This run uses the IHP SG13G2 PDK with a modified .lib file. The gates' delay, capacitance and power values were changed, so the results differ from those of the original IHP SG13G2. The other PDK files (.lef, .gds, wire RC) are unchanged.

`src/rtl/neuron_mac_sequencer.sv`:
```
// neuron_mac_sequencer
//   Sequences one neuron dot product through a shared combinational
//   sign-magnitude multiplier. Input/weight pairs are fetched from two
//   1-cycle-latency RAMs, registered onto the multiplier operands, and the
//   returned products are accumulated in saturating two's complement.
//
// Ports:
//   iClk, iRst          clock (rising edge) and asynchronous active-high reset
//   iStart              start request, only honoured while idle
//   iLen                number of pairs N, captured with iStart
//   iBaseX, iBaseW      vector base addresses, captured with iStart
//   oRdEn               read strobe shared by both RAMs
//   oAddrX, oAddrW      RAM addresses (wrap modulo 2^ADDR_W)
//   iDataX, iDataW      RAM read data, valid the cycle after oRdEn
//   oMulA, oMulB        registered multiplier operands (sign-magnitude)
//   iMulP               multiplier product (bit30 sign, 29:0 magnitude)
//   oBusy               high from the first fetch cycle through the done cycle
//   oDone               single-cycle completion pulse
//   oResult             signed accumulator value
//   oSat                sticky saturation flag for the current run

module neuron_mac_sequencer #(
  parameter int LEN_W  = 10,
  parameter int ADDR_W = 10,
  parameter int ACC_W  = 40
) (
  input  logic              iClk,
  input  logic              iRst,
  input  logic              iStart,
  input  logic [LEN_W-1:0]  iLen,
  input  logic [ADDR_W-1:0] iBaseX,
  input  logic [ADDR_W-1:0] iBaseW,
  output logic              oRdEn,
  output logic [ADDR_W-1:0] oAddrX,
  output logic [ADDR_W-1:0] oAddrW,
  input  logic [15:0]       iDataX,
  input  logic [15:0]       iDataW,
  output logic [15:0]       oMulA,
  output logic [15:0]       oMulB,
  input  logic [30:0]       iMulP,
  output logic              oBusy,
  output logic              oDone,
  output logic [ACC_W-1:0]  oResult,
  output logic              oSat
);

  typedef enum logic [1:0] {
    ST_IDLE,
    ST_FETCH,
    ST_DRAIN,
    ST_DONE
  } state_t;

  localparam logic [ACC_W-1:0] ACC_MAX = {1'b0, {(ACC_W-1){1'b1}}};
  localparam logic [ACC_W-1:0] ACC_MIN = {1'b1, {(ACC_W-1){1'b0}}};

  state_t state_q, state_d;

  logic [LEN_W-1:0]  len_q, len_d;
  logic [ADDR_W-1:0] base_x_q, base_x_d;
  logic [ADDR_W-1:0] base_w_q, base_w_d;
  logic [LEN_W-1:0]  idx_q, idx_d;
  logic              rd_valid_q, rd_valid_d;
  logic              mul_valid_q, mul_valid_d;
  logic [15:0]       mul_a_q, mul_a_d;
  logic [15:0]       mul_b_q, mul_b_d;
  logic [ACC_W-1:0]  acc_q, acc_d;
  logic              sat_q, sat_d;

  logic              start_accept;
  logic              last_issue;
  logic              rd_en;
  logic [ACC_W-1:0]  prod_mag;
  logic [ACC_W-1:0]  prod_val;
  logic [ACC_W:0]    sum_ext;
  logic              sum_ovf;
  logic [ACC_W-1:0]  acc_next;

  assign start_accept = (state_q == ST_IDLE) && iStart;
  assign last_issue   = (state_q == ST_FETCH) && (idx_q == len_q - LEN_W'(1));

  // State register.
  always_ff @(posedge iClk or posedge iRst) begin
    if (iRst) begin
      state_q <= ST_IDLE;
    end else begin
      state_q <= state_d;
    end
  end

  // Next-state logic. DRAIN only waits for the read stage to empty: the
  // operand stage, if still valid, retires on the same edge that enters DONE,
  // so the done cycle already shows the final sum.
  always_comb begin
    state_d = state_q;
    case (state_q)
      ST_IDLE: begin
        if (iStart) begin
          state_d = (iLen != '0) ? ST_FETCH : ST_DONE;
        end
      end
      ST_FETCH: begin
        if (last_issue) begin
          state_d = ST_DRAIN;
        end
      end
      ST_DRAIN: begin
        if (!rd_valid_q) begin
          state_d = ST_DONE;
        end
      end
      ST_DONE: begin
        state_d = ST_IDLE;
      end
      default: begin
        state_d = ST_IDLE;
      end
    endcase
  end

  // Output decode from the state. Addresses are forced to zero outside FETCH
  // so that an asynchronous reset drives every output to zero at once.
  always_comb begin
    rd_en  = (state_q == ST_FETCH);
    oRdEn  = rd_en;
    oAddrX = '0;
    oAddrW = '0;
    if (rd_en) begin
      oAddrX = base_x_q + ADDR_W'(idx_q);
      oAddrW = base_w_q + ADDR_W'(idx_q);
    end
    oBusy  = (state_q != ST_IDLE);
    oDone  = (state_q == ST_DONE);
  end

  // Sign-magnitude product to two's complement, then saturating add. One
  // extra sum bit exposes overflow: when the top two bits differ the true
  // result is out of range, and the top bit tells which bound to clamp to.
  // A negative zero negates to zero, so it adds nothing.
  always_comb begin
    prod_mag = ACC_W'(iMulP[29:0]);
    prod_val = iMulP[30] ? (~prod_mag + ACC_W'(1)) : prod_mag;
    sum_ext  = {acc_q[ACC_W-1], acc_q} + {prod_val[ACC_W-1], prod_val};
    sum_ovf  = sum_ext[ACC_W] ^ sum_ext[ACC_W-1];
    if (sum_ovf) begin
      acc_next = sum_ext[ACC_W] ? ACC_MIN : ACC_MAX;
    end else begin
      acc_next = sum_ext[ACC_W-1:0];
    end
  end

  // Datapath next values: run parameters captured at start, the fetch index,
  // the two pipeline valid bits, operand registers that hold when idle, and
  // the accumulator. A start can only be accepted with the pipeline empty,
  // so the start clear never collides with an accumulate.
  always_comb begin
    len_d       = len_q;
    base_x_d    = base_x_q;
    base_w_d    = base_w_q;
    idx_d       = idx_q;
    mul_a_d     = mul_a_q;
    mul_b_d     = mul_b_q;
    acc_d       = acc_q;
    sat_d       = sat_q;
    rd_valid_d  = rd_en;
    mul_valid_d = rd_valid_q;

    if (rd_en) begin
      idx_d = idx_q + LEN_W'(1);
    end

    if (rd_valid_q) begin
      mul_a_d = iDataX;
      mul_b_d = iDataW;
    end

    if (mul_valid_q) begin
      acc_d = acc_next;
      sat_d = sat_q | sum_ovf;
    end

    if (start_accept) begin
      len_d    = iLen;
      base_x_d = iBaseX;
      base_w_d = iBaseW;
      idx_d    = '0;
      acc_d    = '0;
      sat_d    = 1'b0;
    end
  end

  // Datapath registers.
  always_ff @(posedge iClk or posedge iRst) begin
    if (iRst) begin
      len_q       <= '0;
      base_x_q    <= '0;
      base_w_q    <= '0;
      idx_q       <= '0;
      rd_valid_q  <= 1'b0;
      mul_valid_q <= 1'b0;
      mul_a_q     <= '0;
      mul_b_q     <= '0;
      acc_q       <= '0;
      sat_q       <= 1'b0;
    end else begin
      len_q       <= len_d;
      base_x_q    <= base_x_d;
      base_w_q    <= base_w_d;
      idx_q       <= idx_d;
      rd_valid_q  <= rd_valid_d;
      mul_valid_q <= mul_valid_d;
      mul_a_q     <= mul_a_d;
      mul_b_q     <= mul_b_d;
      acc_q       <= acc_d;
      sat_q       <= sat_d;
    end
  end

  assign oMulA   = mul_a_q;
  assign oMulB   = mul_b_q;
  assign oResult = acc_q;
  assign oSat    = sat_q;

endmodule

```
`config.mk`:
```
export PLATFORM = ihp-sg13g2
export DESIGN_NAME = neuron_mac_sequencer
export DESIGN_NICKNAME = d
export VERILOG_FILES = /design/src/rtl/neuron_mac_sequencer.sv
export SDC_FILE = /design/constraint.sdc
export NUM_CORES = 1
export LEC_CHECK = 0
export ABC_CLOCK_PERIOD_IN_PS = 7100
export BUFFER_PORTS_ARGS = -buffer_cell sg13g2_buf_4
export CAP_MARGIN = 10
export CORE_MARGIN = 25
export CORE_UTILIZATION = 40
export CTS_CLUSTER_SIZE = 8
export DETAILED_ROUTE_END_ITERATION = 6
export GPL_ROUTABILITY_DRIVEN = 0
export GPL_TIMING_DRIVEN = 1
export LIB_FILES = /design/modified/sg13g2_stdcell_typ_1p20V_25C.lib
export SETUP_SLACK_MARGIN = 0.3
export SLEW_MARGIN = 20
export SYNTH_ARGS = -nofsm -noshare
export SYNTH_HDL_FRONTEND = slang
export SYNTH_SLANG_ARGS = --single-unit
```
`constraint.sdc`:
```
create_clock -name iClk -period 7.1 [get_ports iClk]
set_input_delay 0.71 -clock iClk [delete_from_list [all_inputs] [get_ports iClk]]
set_output_delay 0.71 -clock iClk [all_outputs]
set_load 0.02 [all_outputs]
```
`ihp-sg13g2_excerpts/config.mk`:
```
# Some lines of ihp-sg13g2/config.mk
# A value set with ?= is a default, which the design's own settings replace.
export DONT_USE_CELLS += \
sg13g2_lgcp_1 \
sg13g2_sighold \
sg13g2_slgcp_1 \
sg13g2_dfrbp_2
export MIN_ROUTING_LAYER    ?= Metal2
export MAX_ROUTING_LAYER    ?= Metal5
```
`ihp-sg13g2_excerpts/tech.lef`:
```
# Some lines of ihp-sg13g2/lef/sg13g2_tech.lef
LAYER Metal2
  TYPE ROUTING ;
  DIRECTION VERTICAL ;
  PITCH 0.48 ;
  WIDTH 0.20 ;
END Metal2
LAYER Metal3
  TYPE ROUTING ;
  DIRECTION HORIZONTAL ;
  PITCH 0.42 ;
  WIDTH 0.20 ;
END Metal3
LAYER Metal4
  TYPE ROUTING ;
  DIRECTION VERTICAL ;
  PITCH 0.48 ;
  WIDTH 0.20 ;
END Metal4
LAYER Metal5
  TYPE ROUTING ;
  DIRECTION HORIZONTAL ;
  PITCH 0.42 ;
  WIDTH 0.20 ;
END Metal5
# Some lines of ihp-sg13g2/lef/sg13g2_stdcell.lef
SITE CoreSite
  CLASS CORE ;
  SIZE 0.48 BY 3.78 ;
END CoreSite
```
`ihp-sg13g2_excerpts/setRC.tcl`:
```
# Some lines of ihp-sg13g2/setRC.tcl
# kohm/um and pF/um, for estimates until the routed wires are extracted.
set_layer_rc -layer Metal2 -resistance 2.53519E-03 -capacitance 1.69121E-04
set_layer_rc -layer Metal3 -resistance 1.54329E-03 -capacitance 1.82832E-04
set_layer_rc -layer Metal4 -resistance 6.31424E-04 -capacitance 1.66454E-04
set_layer_rc -layer Metal5 -resistance 6.84051E-04 -capacitance 8.57431E-05
set_wire_rc -signal -resistance 2.07259E-03 -capacitance 1.73072E-04
set_wire_rc -clock -resistance 2.48603E-03 -capacitance 1.44812E-04
```
`ihp-sg13g2_excerpts/modified/cells.lib`:
```
/* modified .lib: these are not the original PDK's values */
/* An excerpt, not the whole library; the values are the modified ones that the flow read. Cells:
   for some kinds of gate, the type with the most total area after synthesis (run 1). Some cells of
   the worst setup path after synthesis (run 1) are included. Delay tables are given for some arcs
   of that path, cut to the rows and columns near its slews and loads. Where several tables fit an
   arc's edges, the slowest sets its delay; tables that set no delay on this path are left out. The
   other tables are samples, cut to their first index points. Other cells, attributes and tables are
   omitted. */
/* /design/modified/sg13g2_stdcell_typ_1p20V_25C.lib (modified) */
library (sg13g2_stdcell_typ_1p20V_25C) {
  delay_model : table_lookup;
  capacitive_load_unit (1,pf);
  leakage_power_unit : "1pW";
  time_unit : "1ns";
  voltage_unit : "1V";
  nom_voltage : 1.2;
  power_lut_template (POWER_7x7ds1) {
    variable_1 : input_transition_time;
    variable_2 : total_output_net_capacitance;
  }
  lu_table_template (TIMING_DELAY_7x7ds1) {
    variable_1 : input_net_transition;
    variable_2 : total_output_net_capacitance;
  }
  power_lut_template (passive_POWER_7x1ds1) {
    variable_1 : input_transition_time;
  }
  cell (sg13g2_a21oi_1) {
    area : 9.072;
    cell_leakage_power : 54.949;
    pin (Y) {
      direction : "output";
      function : "!((A1*A2)+B1)";
      max_capacitance : 0.3;
    }
    pin (A1) {
      direction : "input";
      capacitance : 0.00367698;
    }
    pin (A2) {
      direction : "input";
      capacitance : 0.00372038;
    }
    pin (B1) {
      direction : "input";
      capacitance : 0.00351151;
    }
  }
  cell (sg13g2_a221oi_1) {
    area : 14.5152;
    pin (Y) {
      direction : "output";
      function : "!((A1*A2)+(B1*B2)+C1)";
      max_capacitance : 0.3;
      timing () {
        related_pin : "B2";
        timing_sense : negative_unate;
        timing_type : combinational;
        when : "(A1 * !A2 * B1 * !C1)";
        cell_fall (TIMING_DELAY_7x7ds1) {
          index_1 ("0.0966, 0.174");
          index_2 ("0.001, 0.0234");
          values ( \
            "0.0880075, 0.200332", \
            "0.110468, 0.236199" \
          );
        }
      }
    }
    pin (A1) {
      direction : "input";
      capacitance : 0.00361919;
    }
    pin (A2) {
      direction : "input";
      capacitance : 0.00366301;
    }
    pin (B1) {
      direction : "input";
      capacitance : 0.00356793;
    }
    pin (B2) {
      direction : "input";
      capacitance : 0.00368512;
    }
    pin (C1) {
      direction : "input";
      capacitance : 0.0034842;
    }
  }
  cell (sg13g2_and2_1) {
    area : 9.072;
    cell_leakage_power : 89.4465;
    pin (X) {
      direction : "output";
      function : "(A*B)";
      max_capacitance : 0.3;
      timing () {
        related_pin : "A";
        timing_sense : positive_unate;
        timing_type : combinational;
        cell_rise (TIMING_DELAY_7x7ds1) {
          index_1 ("0.0186, 0.0966");
          index_2 ("0.001, 0.0234");
          values ( \
            "0.052375, 0.106715", \
            "0.0778049, 0.132914" \
          );
        }
      }
    }
    pin (A) {
      direction : "input";
      capacitance : 0.0031782;
    }
    pin (B) {
      direction : "input";
      capacitance : 0.00317015;
    }
  }
  cell (sg13g2_buf_1) {
    area : 7.2576;
    cell_leakage_power : 57.3648;
    pin (X) {
      direction : "output";
      function : "A";
      max_capacitance : 0.3;
    }
    pin (A) {
      direction : "input";
      capacitance : 0.002535;
    }
  }
  cell (sg13g2_buf_8) {
    area : 23.5872;
    pin (X) {
      direction : "output";
      function : "A";
      max_capacitance : 2.4;
      timing () {
        related_pin : "A";
        timing_sense : positive_unate;
        timing_type : combinational;
        cell_fall (TIMING_DELAY_7x7ds1) {
          index_1 ("0.0186, 0.0966");
          index_2 ("0.001, 0.1872, 0.312");
          values ( \
            "0.0718665, 0.146586, 0.187304", \
            "0.114226, 0.190324, 0.231111" \
          );
        }
      }
    }
    pin (A) {
      direction : "input";
      capacitance : 0.00959367;
    }
  }
  cell (sg13g2_dfrbpq_1) {
    area : 48.9888;
    cell_leakage_power : 377.782;
    pin (Q) {
      direction : "output";
      function : "IQ";
      max_capacitance : 0.3;
      timing () {
        related_pin : "CLK";
        timing_sense : non_unate;
        timing_type : rising_edge;
        cell_rise (TIMING_DELAY_7x7ds1) {
          index_1 ("0.0186, 0.0966");
          index_2 ("0.001, 0.0234");
          values ( \
            "0.181322, 0.257005", \
            "0.224904, 0.301254" \
          );
        }
      }
    }
    pin (CLK) {
      direction : "input";
      capacitance : 0.00276968;
      internal_power () {
        rise_power (passive_POWER_7x1ds1) {
          index_1 ("0.0186, 0.0966");
          values ( \
            "0.00640714, 0.00618309" \
          );
        }
      }
    }
    pin (D) {
      direction : "input";
      capacitance : 0.00141962;
    }
    pin (RESET_B) {
      direction : "input";
      capacitance : 0.00508666;
    }
    ff (IQ,IQN) {
      clear : "RESET_B'";
      clocked_on : "CLK";
      next_state : "D";
    }
  }
  cell (sg13g2_inv_1) {
    area : 5.4432;
    cell_leakage_power : 64.2633;
    pin (Y) {
      direction : "output";
      function : "!(A)";
      max_capacitance : 0.3;
      timing () {
        related_pin : "A";
        timing_sense : negative_unate;
        timing_type : combinational;
        cell_rise (TIMING_DELAY_7x7ds1) {
          index_1 ("0.0186, 0.0966, 0.174");
          index_2 ("0.001, 0.0234, 0.039");
          values ( \
            "0.0217986, 0.0899907, 0.135825", \
            "0.0422234, 0.135022, 0.182683", \
            "0.0524269, 0.170692, 0.223911" \
          );
        }
      }
    }
    pin (A) {
      direction : "input";
      capacitance : 0.00349829;
    }
  }
  cell (sg13g2_mux2_1) {
    area : 18.144;
    cell_leakage_power : 128.096;
    pin (X) {
      direction : "output";
      function : "(!S*A0)+(S*A1)";
      max_capacitance : 0.3;
      timing () {
        related_pin : "A1";
        timing_sense : positive_unate;
        timing_type : combinational;
        cell_fall (TIMING_DELAY_7x7ds1) {
          index_1 ("0.0186, 0.0966, 0.174");
          index_2 ("0.001, 0.0234");
          values ( \
            "0.118332, 0.209557", \
            "0.156983, 0.249413", \
            "0.186293, 0.281315" \
          );
        }
      }
      internal_power () {
        related_pin : "S";
        rise_power (POWER_7x7ds1) {
          index_1 ("0.0186, 0.0966, 0.174");
          index_2 ("0.001, 0.0234");
          values ( \
            "0.00644451, 0.00671473", \
            "0.00637966, 0.00663618", \
            "0.0063575, 0.00656376" \
          );
        }
      }
    }
    pin (A0) {
      direction : "input";
      capacitance : 0.00275274;
    }
    pin (A1) {
      direction : "input";
      capacitance : 0.00285576;
    }
    pin (S) {
      direction : "input";
      capacitance : 0.00499981;
    }
  }
  cell (sg13g2_nand2_1) {
    area : 7.2576;
    cell_leakage_power : 47.9349;
    pin (Y) {
      direction : "output";
      function : "!(A*B)";
      max_capacitance : 0.3;
    }
    pin (A) {
      direction : "input";
      capacitance : 0.00363627;
    }
    pin (B) {
      direction : "input";
      capacitance : 0.00375243;
    }
  }
  cell (sg13g2_nand3_1) {
    area : 9.072;
    pin (Y) {
      direction : "output";
      function : "!(A*B*C)";
      max_capacitance : 0.3;
      timing () {
        related_pin : "C";
        timing_sense : negative_unate;
        timing_type : combinational;
        cell_fall (TIMING_DELAY_7x7ds1) {
          index_1 ("0.0186, 0.0966, 0.174");
          index_2 ("0.001, 0.0234");
          values ( \
            "0.0400058, 0.134759", \
            "0.058025, 0.156634", \
            "0.0699223, 0.175128" \
          );
        }
      }
    }
    pin (A) {
      direction : "input";
      capacitance : 0.00362851;
    }
    pin (B) {
      direction : "input";
      capacitance : 0.00379196;
    }
    pin (C) {
      direction : "input";
      capacitance : 0.00375375;
    }
  }
  cell (sg13g2_nor2_1) {
    area : 7.2576;
    cell_leakage_power : 83.7527;
    pin (Y) {
      direction : "output";
      function : "!(A+B)";
      max_capacitance : 0.3;
      timing () {
        related_pin : "A";
        timing_sense : negative_unate;
        timing_type : combinational;
        cell_rise (TIMING_DELAY_7x7ds1) {
          index_1 ("0.0186, 0.0966");
          index_2 ("0.001, 0.0234");
          values ( \
            "0.0377531, 0.155625", \
            "0.0590495, 0.183636" \
          );
        }
      }
    }
    pin (A) {
      direction : "input";
      capacitance : 0.00364882;
    }
    pin (B) {
      direction : "input";
      capacitance : 0.00350287;
    }
  }
  cell (sg13g2_o21ai_1) {
    area : 9.072;
    cell_leakage_power : 70.9184;
    pin (Y) {
      direction : "output";
      function : "!((A1+A2)*B1)";
      max_capacitance : 0.3;
      timing () {
        related_pin : "A2";
        timing_sense : negative_unate;
        timing_type : combinational;
        cell_rise (TIMING_DELAY_7x7ds1) {
          index_1 ("0.0186, 0.0966");
          index_2 ("0.001, 0.0234");
          values ( \
            "0.0543899, 0.201219", \
            "0.0817446, 0.234353" \
          );
        }
      }
    }
    pin (A1) {
      direction : "input";
      capacitance : 0.0034727;
    }
    pin (A2) {
      direction : "input";
      capacitance : 0.00344082;
    }
    pin (B1) {
      direction : "input";
      capacitance : 0.00330592;
    }
  }
  cell (sg13g2_or2_1) {
    area : 9.072;
    cell_leakage_power : 101.108;
    pin (X) {
      direction : "output";
      function : "(A+B)";
      max_capacitance : 0.3;
      timing () {
        related_pin : "A";
        timing_sense : positive_unate;
        timing_type : combinational;
        cell_rise (TIMING_DELAY_7x7ds1) {
          index_1 ("0.174, 0.3294");
          index_2 ("0.001, 0.0234");
          values ( \
            "0.139821, 0.219988", \
            "0.181104, 0.263527" \
          );
        }
      }
    }
    pin (A) {
      direction : "input";
      capacitance : 0.00244406;
    }
    pin (B) {
      direction : "input";
      capacitance : 0.00227415;
    }
  }
  cell (sg13g2_xnor2_1) {
    area : 14.5152;
    cell_leakage_power : 148.023;
    pin (Y) {
      direction : "output";
      function : "!(A^B)";
      max_capacitance : 0.3;
      timing () {
        related_pin : "A";
        timing_sense : non_unate;
        timing_type : combinational;
        cell_fall (TIMING_DELAY_7x7ds1) {
          index_1 ("0.0966, 0.174, 0.3294");
          index_2 ("0.001, 0.0234, 0.039");
          values ( \
            "0.0786996, 0.184144, 0.250707", \
            "0.0978606, 0.216655, 0.285828", \
            "0.124321, 0.270476, 0.347564" \
          );
        }
      }
      internal_power () {
        related_pin : "B";
        rise_power (POWER_7x7ds1) {
          index_1 ("0.0186, 0.0966");
          index_2 ("0.001, 0.0234");
          values ( \
            "0.00723874, 0.00720866", \
            "0.0069319, 0.00707536" \
          );
        }
      }
    }
    pin (A) {
      direction : "input";
      capacitance : 0.00680237;
    }
    pin (B) {
      direction : "input";
      capacitance : 0.00615686;
    }
  }
}
```
Results with the modified .lib:
# --- After elaboration in Yosys (flattened, before gate mapping) ---
# Cells that the tools add are included.
# W data, S select, Z words.
classes:
  addsub: 6
  eq_ne: 7
  n_mux: 16
  n_bitwise: 3
  reduce_logical: 8
op_table:
  columns: ["cell", "count"]
  rows:
  - ["$mux W40", 5]
  - ["$add A40 B40 Y41", 1]
  - ["$add A40 B1 Y40 const B", 1]
  - ["$mux W10", 4]
  - ["$not A30 Y40", 1]
  - ["$add A10 B10 Y10", 2]
  - ["$add A10 B1 Y10 const B", 1]
  - ["$eq A10 B10 Y1", 1]
  - ["$reduce_bool A10 Y1", 1]
  - ["$sub A10 B1 Y10 const B", 1]
  - ["$mux W2", 4]
  - ["$pmux W2 S4", 1]
  - ["$reduce_bool A2 Y1", 3]
  - ["$eq A2 B2 Y1 const B", 2]
  - ["$ne A2 B2 Y1 const B", 2]
  - ["$reduce_and A3 Y1", 1]
  - ["$eq A2 B1 Y1 const B", 1]
  - ["$logic_and A1 B1 Y1", 2]
  - ["$logic_not A2 Y1", 1]
  - ["$mux W1", 2]
  - ["$ne A2 B1 Y1 const B", 1]
  - ["$or A1 B1 Y1", 1]
  - ["$xor A1 B1 Y1", 1]
word_totals:
  ff_bits: 117
  output_inout_bits: 96

# --- Depth between registers and ports, before layout ---
# Gate-level depths: netlist (run 1).
logic_depth:
  word_depth: 8
  ltp_mapped: 20

# --- Worst setup path after synthesis (run 1) ---
# Ideal clock, no wire load.
synth_path:
  path_kind: "input -> register"
  start: "input port iMulP[0]"
  end: "register acc_q[34] (netlist: oResult[34])"
  setup_ns: 0.149
  arrival_time_ns: 3.491
  t_required_ns: 6.951
  path_slack_ns: 3.459
  cell_stages: 20
  cell_sequence: "buf_8 -> or4_1 -> buf_4 -> o21ai_1 -> xnor2_1 -> a221oi_1 -> a221oi_1 -> a221oi_1 -> buf_4 -> a21o_2 -> buf_8 -> nand3_1 -> a21o_2 -> a22oi_1 -> or2_1 -> buf_8 -> buf_8 -> nand3_1 -> mux2_1 -> a21oi_2"
synth_via:
  elab_chain_cells: 8
  word_cells_on_any_way: 9
synth_lines:
  columns: ["element", "line", "rtl"]
  rows:
  - ["start: declaration", "40", "input logic [30:0] iMulP,"]
  - ["$not A30 Y40", "142", "prod_val = iMulP[30] ? (~prod_mag + ACC_W'(1)) : prod_mag;"]
  - ["$add A40 B1 Y40", "142", null]
  - ["$mux W40 *", "142", null]
  - ["$add A40 B40 Y41 *", "143", "sum_ext = {acc_q[ACC_W-1], acc_q} + {prod_val[ACC_W-1], prod_val};"]
  - ["$mux W40 or $xor A1 B1 Y1 (tied branches)", "146, 144", null]
  - ["$mux W40 *", "145", "if (sum_ovf) begin"]
  - ["$mux W40 *", "177", "if (mul_valid_q) begin"]
  - ["$mux W40 *", "182", "if (start_accept) begin"]
  - ["end signal: assignment", "203", "acc_q <= '0;"]
  - ["end signal: assignment", "214", "acc_q <= acc_d;"]
  - ["end: declaration", "67", "logic [ACC_W-1:0] acc_q, acc_d;"]
# Mark *: on every way between the ends. The rest lies on a longest branch, timed or not. The select of a mux whose other input is x is not followed.
# A chain may end at the register's enable or synchronous reset.

# --- Worst setup path in the final report (run 1) ---
layout_path:
  start: "input port iMulP[1]"
  end: "register acc_q[0] (netlist: oResult[0])"
# Same word-level chain as after synthesis.

# --- Cells and area after synthesis (run 1), for the excerpt's cell types ---
synth_cell_usage:
  columns: ["cell", "count", "total_area_um2"]
  rows:
  - ["dfrbpq_1", 117, 5731.7]
  - ["mux2_1", 76, 1378.9]
  - ["xnor2_1", 94, 1364.4]
  - ["o21ai_1", 123, 1115.9]
  - ["a21oi_1", 103, 934.4]
  - ["nor2_1", 99, 718.5]
  - ["nand2_1", 88, 638.7]
  - ["buf_1", 83, 602.4]
  - ["nand3_1", 46, 417.3]
  - ["a221oi_1", 24, 348.4]
  - ["inv_1", 59, 321.1]
  - ["buf_8", 11, 259.5]
  - ["and2_1", 23, 208.7]
  - ["or2_1", 15, 136.1]
  - ["types not in the excerpt (19)", 317, 3633.5]
  - ["all cells", 1278, 17809.4]

# --- Worst setup path after synthesis (run 1), arc by arc ---
# Ideal clock, no wire load.
synth_launch:
  path_kind: "input -> register"
  port_arrival_ns: 0.7100
synth_arcs:
  columns: ["cell", "arc", "edges", "in_slew_ns", "load_pF", "arc_delay_ns"]
  rows:
  - ["buf_8", "A -> X", "fall -> fall", 0.0000, 0.0329, 0.0745]
  - ["or4_1", "A -> X", "fall -> fall", 0.0310, 0.0040, 0.2404]
  - ["buf_4", "A -> X", "fall -> fall", 0.0538, 0.0312, 0.1145]
  - ["o21ai_1", "A2 -> Y", "fall -> rise", 0.0448, 0.0130, 0.1435]
  - ["xnor2_1", "A -> Y", "rise -> fall", 0.1529, 0.0136, 0.1573]
  - ["a221oi_1", "C1 -> Y", "fall -> rise", 0.1106, 0.0038, 0.1256]
  - ["a221oi_1", "B2 -> Y", "rise -> fall", 0.1296, 0.0166, 0.1798]
  - ["a221oi_1", "B2 -> Y", "fall -> rise", 0.1616, 0.0043, 0.2031]
  - ["buf_4", "A -> X", "rise -> rise", 0.1463, 0.0239, 0.1720]
  - ["a21o_2", "A1 -> X", "rise -> rise", 0.0525, 0.0098, 0.1293]
  - ["buf_8", "A -> X", "rise -> rise", 0.0426, 0.0214, 0.0861]
  - ["nand3_1", "C -> Y", "rise -> fall", 0.0288, 0.0146, 0.1001]
  - ["a21o_2", "A1 -> X", "fall -> fall", 0.1006, 0.0139, 0.1866]
  - ["a22oi_1", "B1 -> Y", "fall -> rise", 0.0532, 0.0220, 0.2164]
  - ["or2_1", "A -> X", "rise -> rise", 0.2427, 0.0098, 0.1898]
  - ["buf_8", "A -> X", "rise -> rise", 0.0662, 0.0293, 0.1027]
  - ["buf_8", "A -> X", "rise -> rise", 0.0343, 0.0373, 0.0886]
  - ["nand3_1", "C -> Y", "rise -> fall", 0.0371, 0.0028, 0.0520]
  - ["mux2_1", "A1 -> X", "fall -> fall", 0.0453, 0.0072, 0.1568]
  - ["a21oi_2", "A1 -> Y", "fall -> rise", 0.0587, 0.0014, 0.0622]
synth_path_end:
  arrival_time_ns: 3.4914
  t_required_ns: 6.9506
  path_slack_ns: 3.4593

Results with the modified .lib:
==> impl_metrics.toml, run 1 <==
[worst_setup_path]
criticalPathCategory = "primary input to flop"
critical_path.endpoint_type = "flop"
critical-path-max-stage-delay_ns = 0.43
worst_ep_arrival_time_ns = 4.95
critPathLaunchType = "primary input"
critical_path_required_ns = 7.39
worstPathBufferInverterCount = 6
crit_family = "compound AO/OA/AOI/OAI gates"
crit_path_cell_trace = "buf_4 > buf_1 > or3_1 > a221oi_1 > or2_1 > a221oi_1 > a221oi_1 > a221oi_1 > a21o_2 > nand3_1 > a21o_2 > a22oi_1 > buf_1 > nor4_2 > buf_1 > buf_1 > buf_1 > nor3_1 > o21ai_1 > a21oi_1"
worst-r2r-setup-slack_ns = 2.91
critical_path.max_fanout = 8
cp_common_cell = "sg13g2_buf_1"
timing.critical_path.slowest_stage_cell = "sg13g2_a221oi_1"

[cts]
clock_tree.htree_level_count = 5
clk_pin_slew_worst_paths_ns = 0.03
holdBufCountCts = 0
cts_tree = "built"
numClockSinks = 117
cts_root_buf = "sg13g2_buf_8"
clock_latency_ns = 0.45
cts.path.max_buffers = 3
cts_resized = 0
numCtsBuffers = 49
postCtsSetupBuffers = 0

[pwr]
share_of_power_burned_in_registers_pct = 26.4
power_switching_share_pct = 44.6
cellInternalPower_mw = 2.03
p_per_area_mw_per_mm2 = 167
share_clk_of_total_power_pct = 22.6
static_leak_nw = 879
combinationalPowerShare_pct = 50.9
max_ir_drop_vdd_mv = 1.59
power.switching_mw = 1.63

[finish]
ratio_of_cells_with_drive_above_1_in_the_final_layout_pct = 17.0
layout-area-overhead-vs-synth_pct = 23.2
insertedDiodeCount = 0
num-nets-final = 1619
utilization_pct = 50.2

[detailed_routing]
ant_nets = 0
drt_drc_violations_left = 0
first_pass_iters = 5
dr_total_vias = 9861
post_drt_wl_per_cell_um = 28.1
viasPerCell = 6.44
initial_drc_count = 591
wirelength_um = 43000

[sta]
maxSlewViolCount = 0
max_fanout_violation_count = 1
timing.final.crit_share_pct = 65.6
fin_worst_skew_ns = 0.0130
fin_setup_tns_ns = 0
timing_worst_slew_pin_value_ns = 0.574
slew_headroom_pct = 77.1
fin_worst_hold_slack_ns = 0.359
clock.fmax_mhz = 215
fin_hold_viols = 0
timing.final.setup_violations = 0
period_minus_slack_ns = 4.66
grt_setup_unrepaired = "no"

[global_routing]
antenna_found_initial = 0
grt_max_degree = 17
global_route.overflow_total = 0
globalRouteTotalUtil_pct = 8.22
grt_first_pass_wirelength_um = 67300
first_global_vias = 9953

[logic_synthesis]
ys_ff_latch = 117
synth_warnings = 1
main_area_contributors_after_synthesis = "sg13g2_dfrbpq_1, sg13g2_mux2_1, sg13g2_xnor2_1"
seq_area_frac_synth_pct = 32.2
synth_nets = 1374
ys_top_cells_by_count = "sg13g2_o21ai_1, sg13g2_dfrbpq_1, sg13g2_a21oi_1, sg13g2_nor2_1, sg13g2_xnor2_1"
synth.distinct_cells = 33
synthesis.instances = 1278
syn-mean-instance-area_um2 = 13.9
synthMostInstantiatedCell = "sg13g2_o21ai_1"
synth.largest_area_cell = "sg13g2_dfrbpq_1"
synth.top_cell.area_share_pct = 32.2
primary_ff_master_synth = "sg13g2_dfrbpq_1"
synthesized_area_mm2 = 0.0178

[floorplan]
rows = 55
tapcell.inserted = 0
design.portCount = 192
floorplan.die_area_mm2 = 0.0681
initial_utilization_pct = 40.7
core_region_area_mm2 = 0.0437
fp.dieW_um = 261
die_height_um = 261

[run_status]
violations_in_the_final_reports = "max-fanout violations"
status = "finished, violations left"

[run]
maxCapViolations = 0

[placed_design]
port_buffers = 191
dp_wirelength_um = 34600

[min_path]
min-delay-path-class = "flop to flop"
[cells by family (layout without fill, tap and decap cells)]
| kind of cell | count (synthesis) | in the layout | synth area share (%) |
|---|---|---|---|
| AOI/OAI and AO/OA | 300 | 300 | 16.9 |
| xor gates and xnor gates | 132 | 132 | 10.8 |
| buffers and inverters | 173 | 427 | 7.97 |
| DFF | 117 | 117 | 32.2 |
| muxes | 76 | 76 | 7.74 |
| and+or+nand+nor | 480 | 480 | 24.5 |
[layout by cell type (no fill, tap or decap)]
cell type	Yosys	final
sg13g2_buf_2	10	11
sg13g2_buf_16	0	16
sg13g2_nor3_2	1	1
sg13g2_o21ai_1	123	123
sg13g2_a21oi_1	103	103
sg13g2_xor2_1	38	38
sg13g2_a221oi_1	24	24
sg13g2_buf_4	10	191
sg13g2_and3_1	10	10
sg13g2_buf_8	11	33
sg13g2_nor2b_1	27	27
sg13g2_nor3_1	54	54
sg13g2_or4_1	8	8
sg13g2_nand4_1	30	30
sg13g2_or3_1	6	6
sg13g2_a21oi_2	4	4
sg13g2_buf_1	83	117
sg13g2_a22oi_1	19	19
sg13g2_nor4_1	22	22
sg13g2_nand2b_1	28	28
sg13g2_mux2_1	76	76
sg13g2_or2_1	15	15
sg13g2_and4_1	14	14
sg13g2_nand2_1	88	88
sg13g2_a21o_2	2	2
sg13g2_inv_1	59	59
sg13g2_and2_1	23	23
sg13g2_nor4_2	3	3
sg13g2_nor2_1	99	99
sg13g2_xnor2_1	94	94
sg13g2_dfrbpq_1	117	117
sg13g2_nand3b_1	6	6
sg13g2_a21o_1	25	25
sg13g2_nand3_1	46	46
[sequential cells by signal (all words and copies together) (netlist names)]
signal,cells
base_w_q,10
mul_valid_d,1
oResult,40
base_x_q,10
oMulB,16
oSat,1
idx_q,10
mul_valid_q,1
oMulA,16
len_q,10
state_q,2
[worst paths after layout]
kind                          endpoint         from  cells past startpoint
setup / recovery            oResult[0]     iMulP[1]                     20
hold / removal             oResult[28]  oResult[28]                      2
setup reg to reg            oResult[3]   oResult[0]                     17
hold reg to reg            oResult[28]  oResult[28]                      2
max in group asynchronous   oResult[4]         iRst                      7
min in group asynchronous    oMulB[13]         iRst                      2
[metal layers]
| layer | share of wire [%] | up-vias | wire length, µm | GRT usage (%) |
|---|---|---|---|---|
| Metal5 | 0 | - | 0 | 0 |
| Metal4 | 2.5 | 0 | 1070 | 0.0693 |
| Metal3 | 46 | 217 | 20000 | 13.8 |
| Metal2 | 51 | 4593 | 22000 | 19.6 |
| Metal1 | - | 5051 | - | - |
[stage by stage]
stage | area, µm² | total power, mW | worst slack (ns) | instances
3_5_place_dp | 20300 | 2.84 | 2.03 | 1472
4_1_cts | 21900 | 3.68 | 2.50 | 1532
6_report | 21900 | 3.66 | 2.44 | 1532
2_1_floorplan | 17800 | 2.20 | 3.46 | 1278
5_1_grt | 21900 | 3.94 | 2.12 | 1532
3_3_place_gp | 20300 | 2.81 | 2.21 | 1472
[power by group through the flow]
stage	Clock (mW)	Combinational, mW	Sequential, mW
finish	0.828	1.86	0.967
global route	0.871	2.07	0.998
CTS	0.837	1.88	0.970
detailed placement	0	1.87	0.971
global placement	0	1.84	0.968
floorplan	0	1.26	0.932
[tightest hold or removal path, stage by stage, from the launching register on]
cell,delay (ns)
sg13g2_dfrbpq_1,0.23
sg13g2_nand3_1,0.04
sg13g2_nand3_1,0.05
[cell type report]
class / instances / area, µm²
clock buffer: 60 / 1600
timing repair buffer: 308 / 3620
fill: 2579 / 21800
inverter: 59 / 321
multi-input combinational: 988 / 10700
sequential: 117 / 5730
(Power assumes the default switching activity.)
==> run 2: changes to the inputs <==
ABC_CLOCK_PERIOD_IN_PS = 4100   (was 7100)
clock period = 4.1 ns   (was 7.1 ns; I/O delays follow)
Results with the modified .lib:
==> impl_metrics.toml, run 2 (synthesis gave the netlist of run 1 again) <==
[run_status]
status = "finished, violations left"
violations_in_the_final_reports = "max-fanout violations"

[sta]
timing.final.setup_violations = 0
timing.final.crit_share_pct = 83.2
slew_headroom_pct = 75.9
timing_worst_slew_pin_value_ns = 0.604
period_minus_slack_ns = 3.41
fin_worst_skew_ns = 0.0117
fin_hold_viols = 0
fin_setup_tns_ns = 0
clock.fmax_mhz = 293
max_fanout_violation_count = 1
maxSlewViolCount = 0
fin_worst_hold_slack_ns = 0.125
grt_setup_unrepaired = "no"

[pwr]
power_switching_share_pct = 44.4
share_clk_of_total_power_pct = 22.6
share_of_power_burned_in_registers_pct = 26.5
static_leak_nw = 879
cellInternalPower_mw = 3.51
p_per_area_mw_per_mm2 = 287
power.total_mw = 6.32
max_ir_drop_vdd_mv = 7.83
power.switching_mw = 2.81
combinationalPowerShare_pct = 51.0

[cts]
cts_root_buf = "sg13g2_buf_8"
numCtsBuffers = 49
numClockSinks = 117
holdBufCountCts = 0
clk_pin_slew_worst_paths_ns = 0.03
cts.path.max_buffers = 3
postCtsSetupBuffers = 0
clock_latency_ns = 0.45
cts_tree = "built"
clock_tree.htree_level_count = 5
cts_resized = 0

[worst_setup_path]
timing.critical_path.slowest_stage_cell = "sg13g2_dfrbpq_1"
cp_common_cell = "sg13g2_o21ai_1"
critical-path-max-stage-delay_ns = 0.27
critical_path_required_ns = 3.69
crit_path_cell_trace = "buf_1 > a22oi_1 > o21ai_1 > a21o_1 > o21ai_1 > a21oi_1 > a21oi_1 > a21oi_1 > o21ai_1 > o21ai_1 > o21ai_1 > nand2_1 > o21ai_1 > nand2_1 > mux2_1 > buf_4"
criticalPathCategory = "flop to output port"
worst_ep_arrival_time_ns = 3.00
worst-r2r-setup-slack_ns = 0.76
critPathLaunchType = "flop"
critical_path.max_fanout = 6
critical_path.endpoint_type = "output port"

[global_routing]
first_global_vias = 9854
globalRouteTotalUtil_pct = 8.25
global_route.overflow_total = 0
antenna_found_initial = 0
grt_first_pass_wirelength_um = 67200
grt_max_degree = 17

[floorplan]
fp.dieW_um = 261
rows = 55
floorplan.die_area_mm2 = 0.0681
die_height_um = 261
design.portCount = 192
initial_utilization_pct = 40.7
core_region_area_mm2 = 0.0437
tapcell.inserted = 0

[finish]
ratio_of_cells_with_drive_above_1_in_the_final_layout_pct = 17.0
insertedDiodeCount = 0
layout_common_cells = "sg13g2_buf_4, sg13g2_buf_1, sg13g2_o21ai_1, sg13g2_dfrbpq_1, sg13g2_a21oi_1"
layout.cells.most_common = "sg13g2_buf_4"
num-nets-final = 1629
largest_reg_flops = 40
layout-area-overhead-vs-synth_pct = 23.6
final_cells = 1542

[placed_design]
place.detailed.instances = 1482
dp_wirelength_um = 35100
port_buffers = 191

[detailed_routing]
wirelength_um = 43200
dr_total_vias = 9913
viasPerCell = 6.43
first_pass_iters = 5
post_drt_wl_per_cell_um = 28.0
initial_drc_count = 567
drt_drc_violations_left = 0
ant_nets = 0

[run]
maxCapViolations = 0

[min_path]
min-delay-path-class = "primary input to flop"
==> run 2: cell count changes in the layout (fill, tap and decap cells not counted) <==
cell | before | now
sg13g2_buf_1 | 117 | 126
sg13g2_buf_2 | 11 | 12
==> run 2: final cells by class <==
class                   instances  area [µm²]
fillers                      2548       21700
repair buffers                318        3700
clock buffers                  60        1600
multi-input cells             988       10700
flip-flops and latches        117        5730
inverters                      59         321
==> run 2: metal layers <==
metal   GRT usage, %  wire [µm]  up-vias
Metal1             -          -     5067
Metal2          19.6      21600     4577
Metal3          13.9      20500      260
Metal4        0.0126       1120        9
Metal5             0         15        -
==> run 2: per-stage QoR <==
stage | worst slack [ns] | area (µm²) | util (%)
6_report | 0.689 | 22000 | 50.4
5_1_grt | 0.419 | 22000 | 50.4
4_1_cts | 0.669 | 22000 | 50.4
3_5_place_dp | 0.350 | 20400 | 46.7
3_3_place_gp | 0.460 | 20400 | 46.7
2_1_floorplan | 0.759 | 17800 | -
==> run 2: final timing paths <==
check / from / endpoint / cells past startpoint
setup / recovery: idx_q[1] / oAddrW[9] / 16
hold / removal: iBaseX[5] / base_x_q[5] / 3
setup reg to reg: oResult[1] / oResult[7] / 15
hold reg to reg: oResult[28] / oResult[28] / 2
max in group asynchronous: iRst / oResult[13] / 6
min in group asynchronous: iRst / oMulB[6] / 2
==> run 2: power groups by stage <==
| stage | sequential, mW | combinational [mW] | clock, mW |
|---|---|---|---|
| final | 1.67 | 3.22 | 1.43 |
| after global routing | 1.73 | 3.57 | 1.52 |
| after detailed placement | 1.68 | 3.23 | 0 |
| after global placement | 1.67 | 3.19 | 0 |
| after CTS | 1.68 | 3.25 | 1.45 |
| after floorplan | 1.61 | 2.19 | 0 |
==> run 2: worst max-delay path: cells and delay by family, from the launching register on <==
kind	cells	cell delay [ns]
DFF	1	0.27
buffers and inverters	2	0.32
AOI/OAI and AO/OA	11	1.64
muxes	1	0.17
and+or+nand+nor	2	0.16
==> run 3: changes to the inputs <==
ABC_CLOCK_PERIOD_IN_PS = 3600   (was 4100)
clock period = 3.6 ns   (was 4.1 ns; I/O delays follow)
Results with the modified .lib:
==> impl_metrics.toml, run 3 (synthesis gave the netlist of run 1 again) <==
[worst_setup_path]
cp_common_cell = "sg13g2_o21ai_1"
worst_ep_arrival_time_ns = 2.80
r2r_cells = 15
criticalPathCategory = "flop to output port"
timing.critical_path.slowest_stage_cell = "sg13g2_dfrbpq_1"
critical_path_required_ns = 3.24
critical_path.endpoint_type = "output port"
critical-path-max-stage-delay_ns = 0.28
crit_path_cell_trace = "buf_4 > a22oi_1 > o21ai_1 > a21o_1 > o21ai_1 > a21oi_1 > a21oi_2 > a21oi_2 > nor3_1 > o21ai_1 > o21ai_1 > nand2_1 > o21ai_1 > nand2_1 > mux2_1 > buf_4"
critPathLaunchType = "flop"
timing.rr.end = "oResult[35]"
crit_family = "compound AO/OA/AOI/OAI gates"
worstPathBufferInverterCount = 2
worst-r2r-setup-slack_ns = 0.55
critical_path.max_fanout = 6
r2r_path_start = "oResult[0]"

[cts]
numCtsBuffers = 49
clk_pin_slew_worst_paths_ns = 0.03
clock_latency_ns = 0.45
cts_root_buf = "sg13g2_buf_8"
cts.path.max_buffers = 3
clock_tree.htree_level_count = 5
cts_tree = "built"
numClockSinks = 117

[pwr]
static_leak_nw = 869
power.total_mw = 7.23
max_ir_drop_vdd_mv = 7.87
p_per_area_mw_per_mm2 = 325

[sta]
timing.final.setup_violations = 0
clock.fmax_mhz = 317
fin_worst_hold_slack_ns = 0.0757
max_fanout_violation_count = 1
setup_ws_ns = 0.441
maxSlewViolCount = 0
timing_worst_slew_pin_value_ns = 0.392
slew_headroom_pct = 84.4
period_minus_slack_ns = 3.16
timing.final.crit_share_pct = 87.7
fin_worst_skew_ns = 0.0193
grt_setup_unrepaired = "yes"
fin_setup_tns_ns = 0
fin_hold_viols = 0

[global_routing]
metal4_usage_pct = 0
gr-max-usage-layer = "Metal2"
grt.metal3_usage_pct = 13.8
grt_max_degree = 17
global_route.overflow_total = 0
globalRouteTotalUtil_pct = 8.29
antenna_found_initial = 0
first_global_vias = 9927
grt_first_pass_wirelength_um = 67600
global_route.usage.metal2_pct = 19.9

[finish]
multi_input_comb_area_mm2 = 0.0107
layout.cells.most_common = "sg13g2_buf_4"
layout-area-overhead-vs-synth_pct = 24.8
num-nets-final = 1645
largest_reg_flops = 40
insertedDiodeCount = 0
ratio_of_cells_with_drive_above_1_in_the_final_layout_pct = 17.8
sequential_cell_area_mm2 = 0.00573
final_cells = 1558
fillerInstances = 2569
layout_common_cells = "sg13g2_buf_4, sg13g2_buf_1, sg13g2_o21ai_1, sg13g2_dfrbpq_1"

[run_status]
violations_in_the_final_reports = "max-fanout violations"
status = "finished, violations left"

[floorplan]
design.portCount = 192
tapcell.inserted = 0
rows = 55
fp.dieW_um = 261
core_region_area_mm2 = 0.0437
floorplan.die_area_mm2 = 0.0681
initial_utilization_pct = 40.7
die_height_um = 261

[detailed_routing]
ant_nets = 0
wirelength_um = 43500
dr_total_vias = 9816
first_pass_iters = 4
drt_drc_violations_left = 0
viasPerCell = 6.30
post_drt_wl_per_cell_um = 27.9
initial_drc_count = 544

[min_path]
hold_path_startpoint = "iBaseX[4]"
hold-path-endpoint = "base_x_q[4]"
holdPathStages = 3
min-delay-path-class = "primary input to flop"

[run]
maxCapViolations = 0

[placed_design]
dp_wirelength_um = 35200
port_buffers = 191
place.detailed.instances = 1495
dp_worst_setup_slack_ns = 0.0932
run 3: what timing repair did:
action	in CTS	in global routing
cloned	0	0
setup endpoints to repair	2	9
setup buffers	0	3
pin swaps	0	4
hold endpoints to repair	0	0
resized for setup	2	5
hold buffers	0	0
run 3: worst max-delay path by stage:
stage,startpoint,slack [ns],to,cells after the start
after floorplan,iMulP[0],0.31,oResult[34],20
after global placement,iMulP[30],0.12,oResult[30],18
after detailed placement,iMulP[0],0.09,oResult[8],17
after CTS,idx_q[1],0.34,oAddrW[9],16
after global routing,idx_q[1],0.26,oAddrW[9],16
final,idx_q[1],0.44,oAddrW[9],16
run 3: worst reg2reg max path, delay by kind of cell, from the launching register on:
family                 cells  stage delay, ns
buffers and inverters      2            0.36
DFF                        1            0.30
and+or+nand+nor            2            0.23
muxes                      1            0.28
AOI/OAI and AO/OA         10            1.74
run 3: where the power goes:
part           total (mW)  switching [mW]  internal (mW)
combinational        3.70            2.20           1.50
clock                1.62           0.542           1.07
sequential           1.91           0.468           1.45
total                7.23            3.21           4.02
run 3: area by class of cell:
| cell class | count | area share (%) |
|---|---|---|
| clock buffer | 60 | 7.22 |
| inverter | 59 | 1.45 |
| multi-input combinational | 988 | 48.1 |
| sequential | 117 | 25.8 |
| timing repair buffer | 334 | 17.5 |
run 3: per-layer routing:
metal   wire (µm)  vias up
Metal1          -     5097
Metal2      22200     4484
Metal3      20200      233
Metal4       1150        2
Metal5         11        -
run 3: metrics by stage:
stage                     instance area, µm²  utilization [%]
after floorplan                        17800                -
after global placement                 20600             47.0
after detailed placement               20600             47.0
after CTS                              22200             50.7
after global routing                   22200             50.8
final                                  22200             50.8
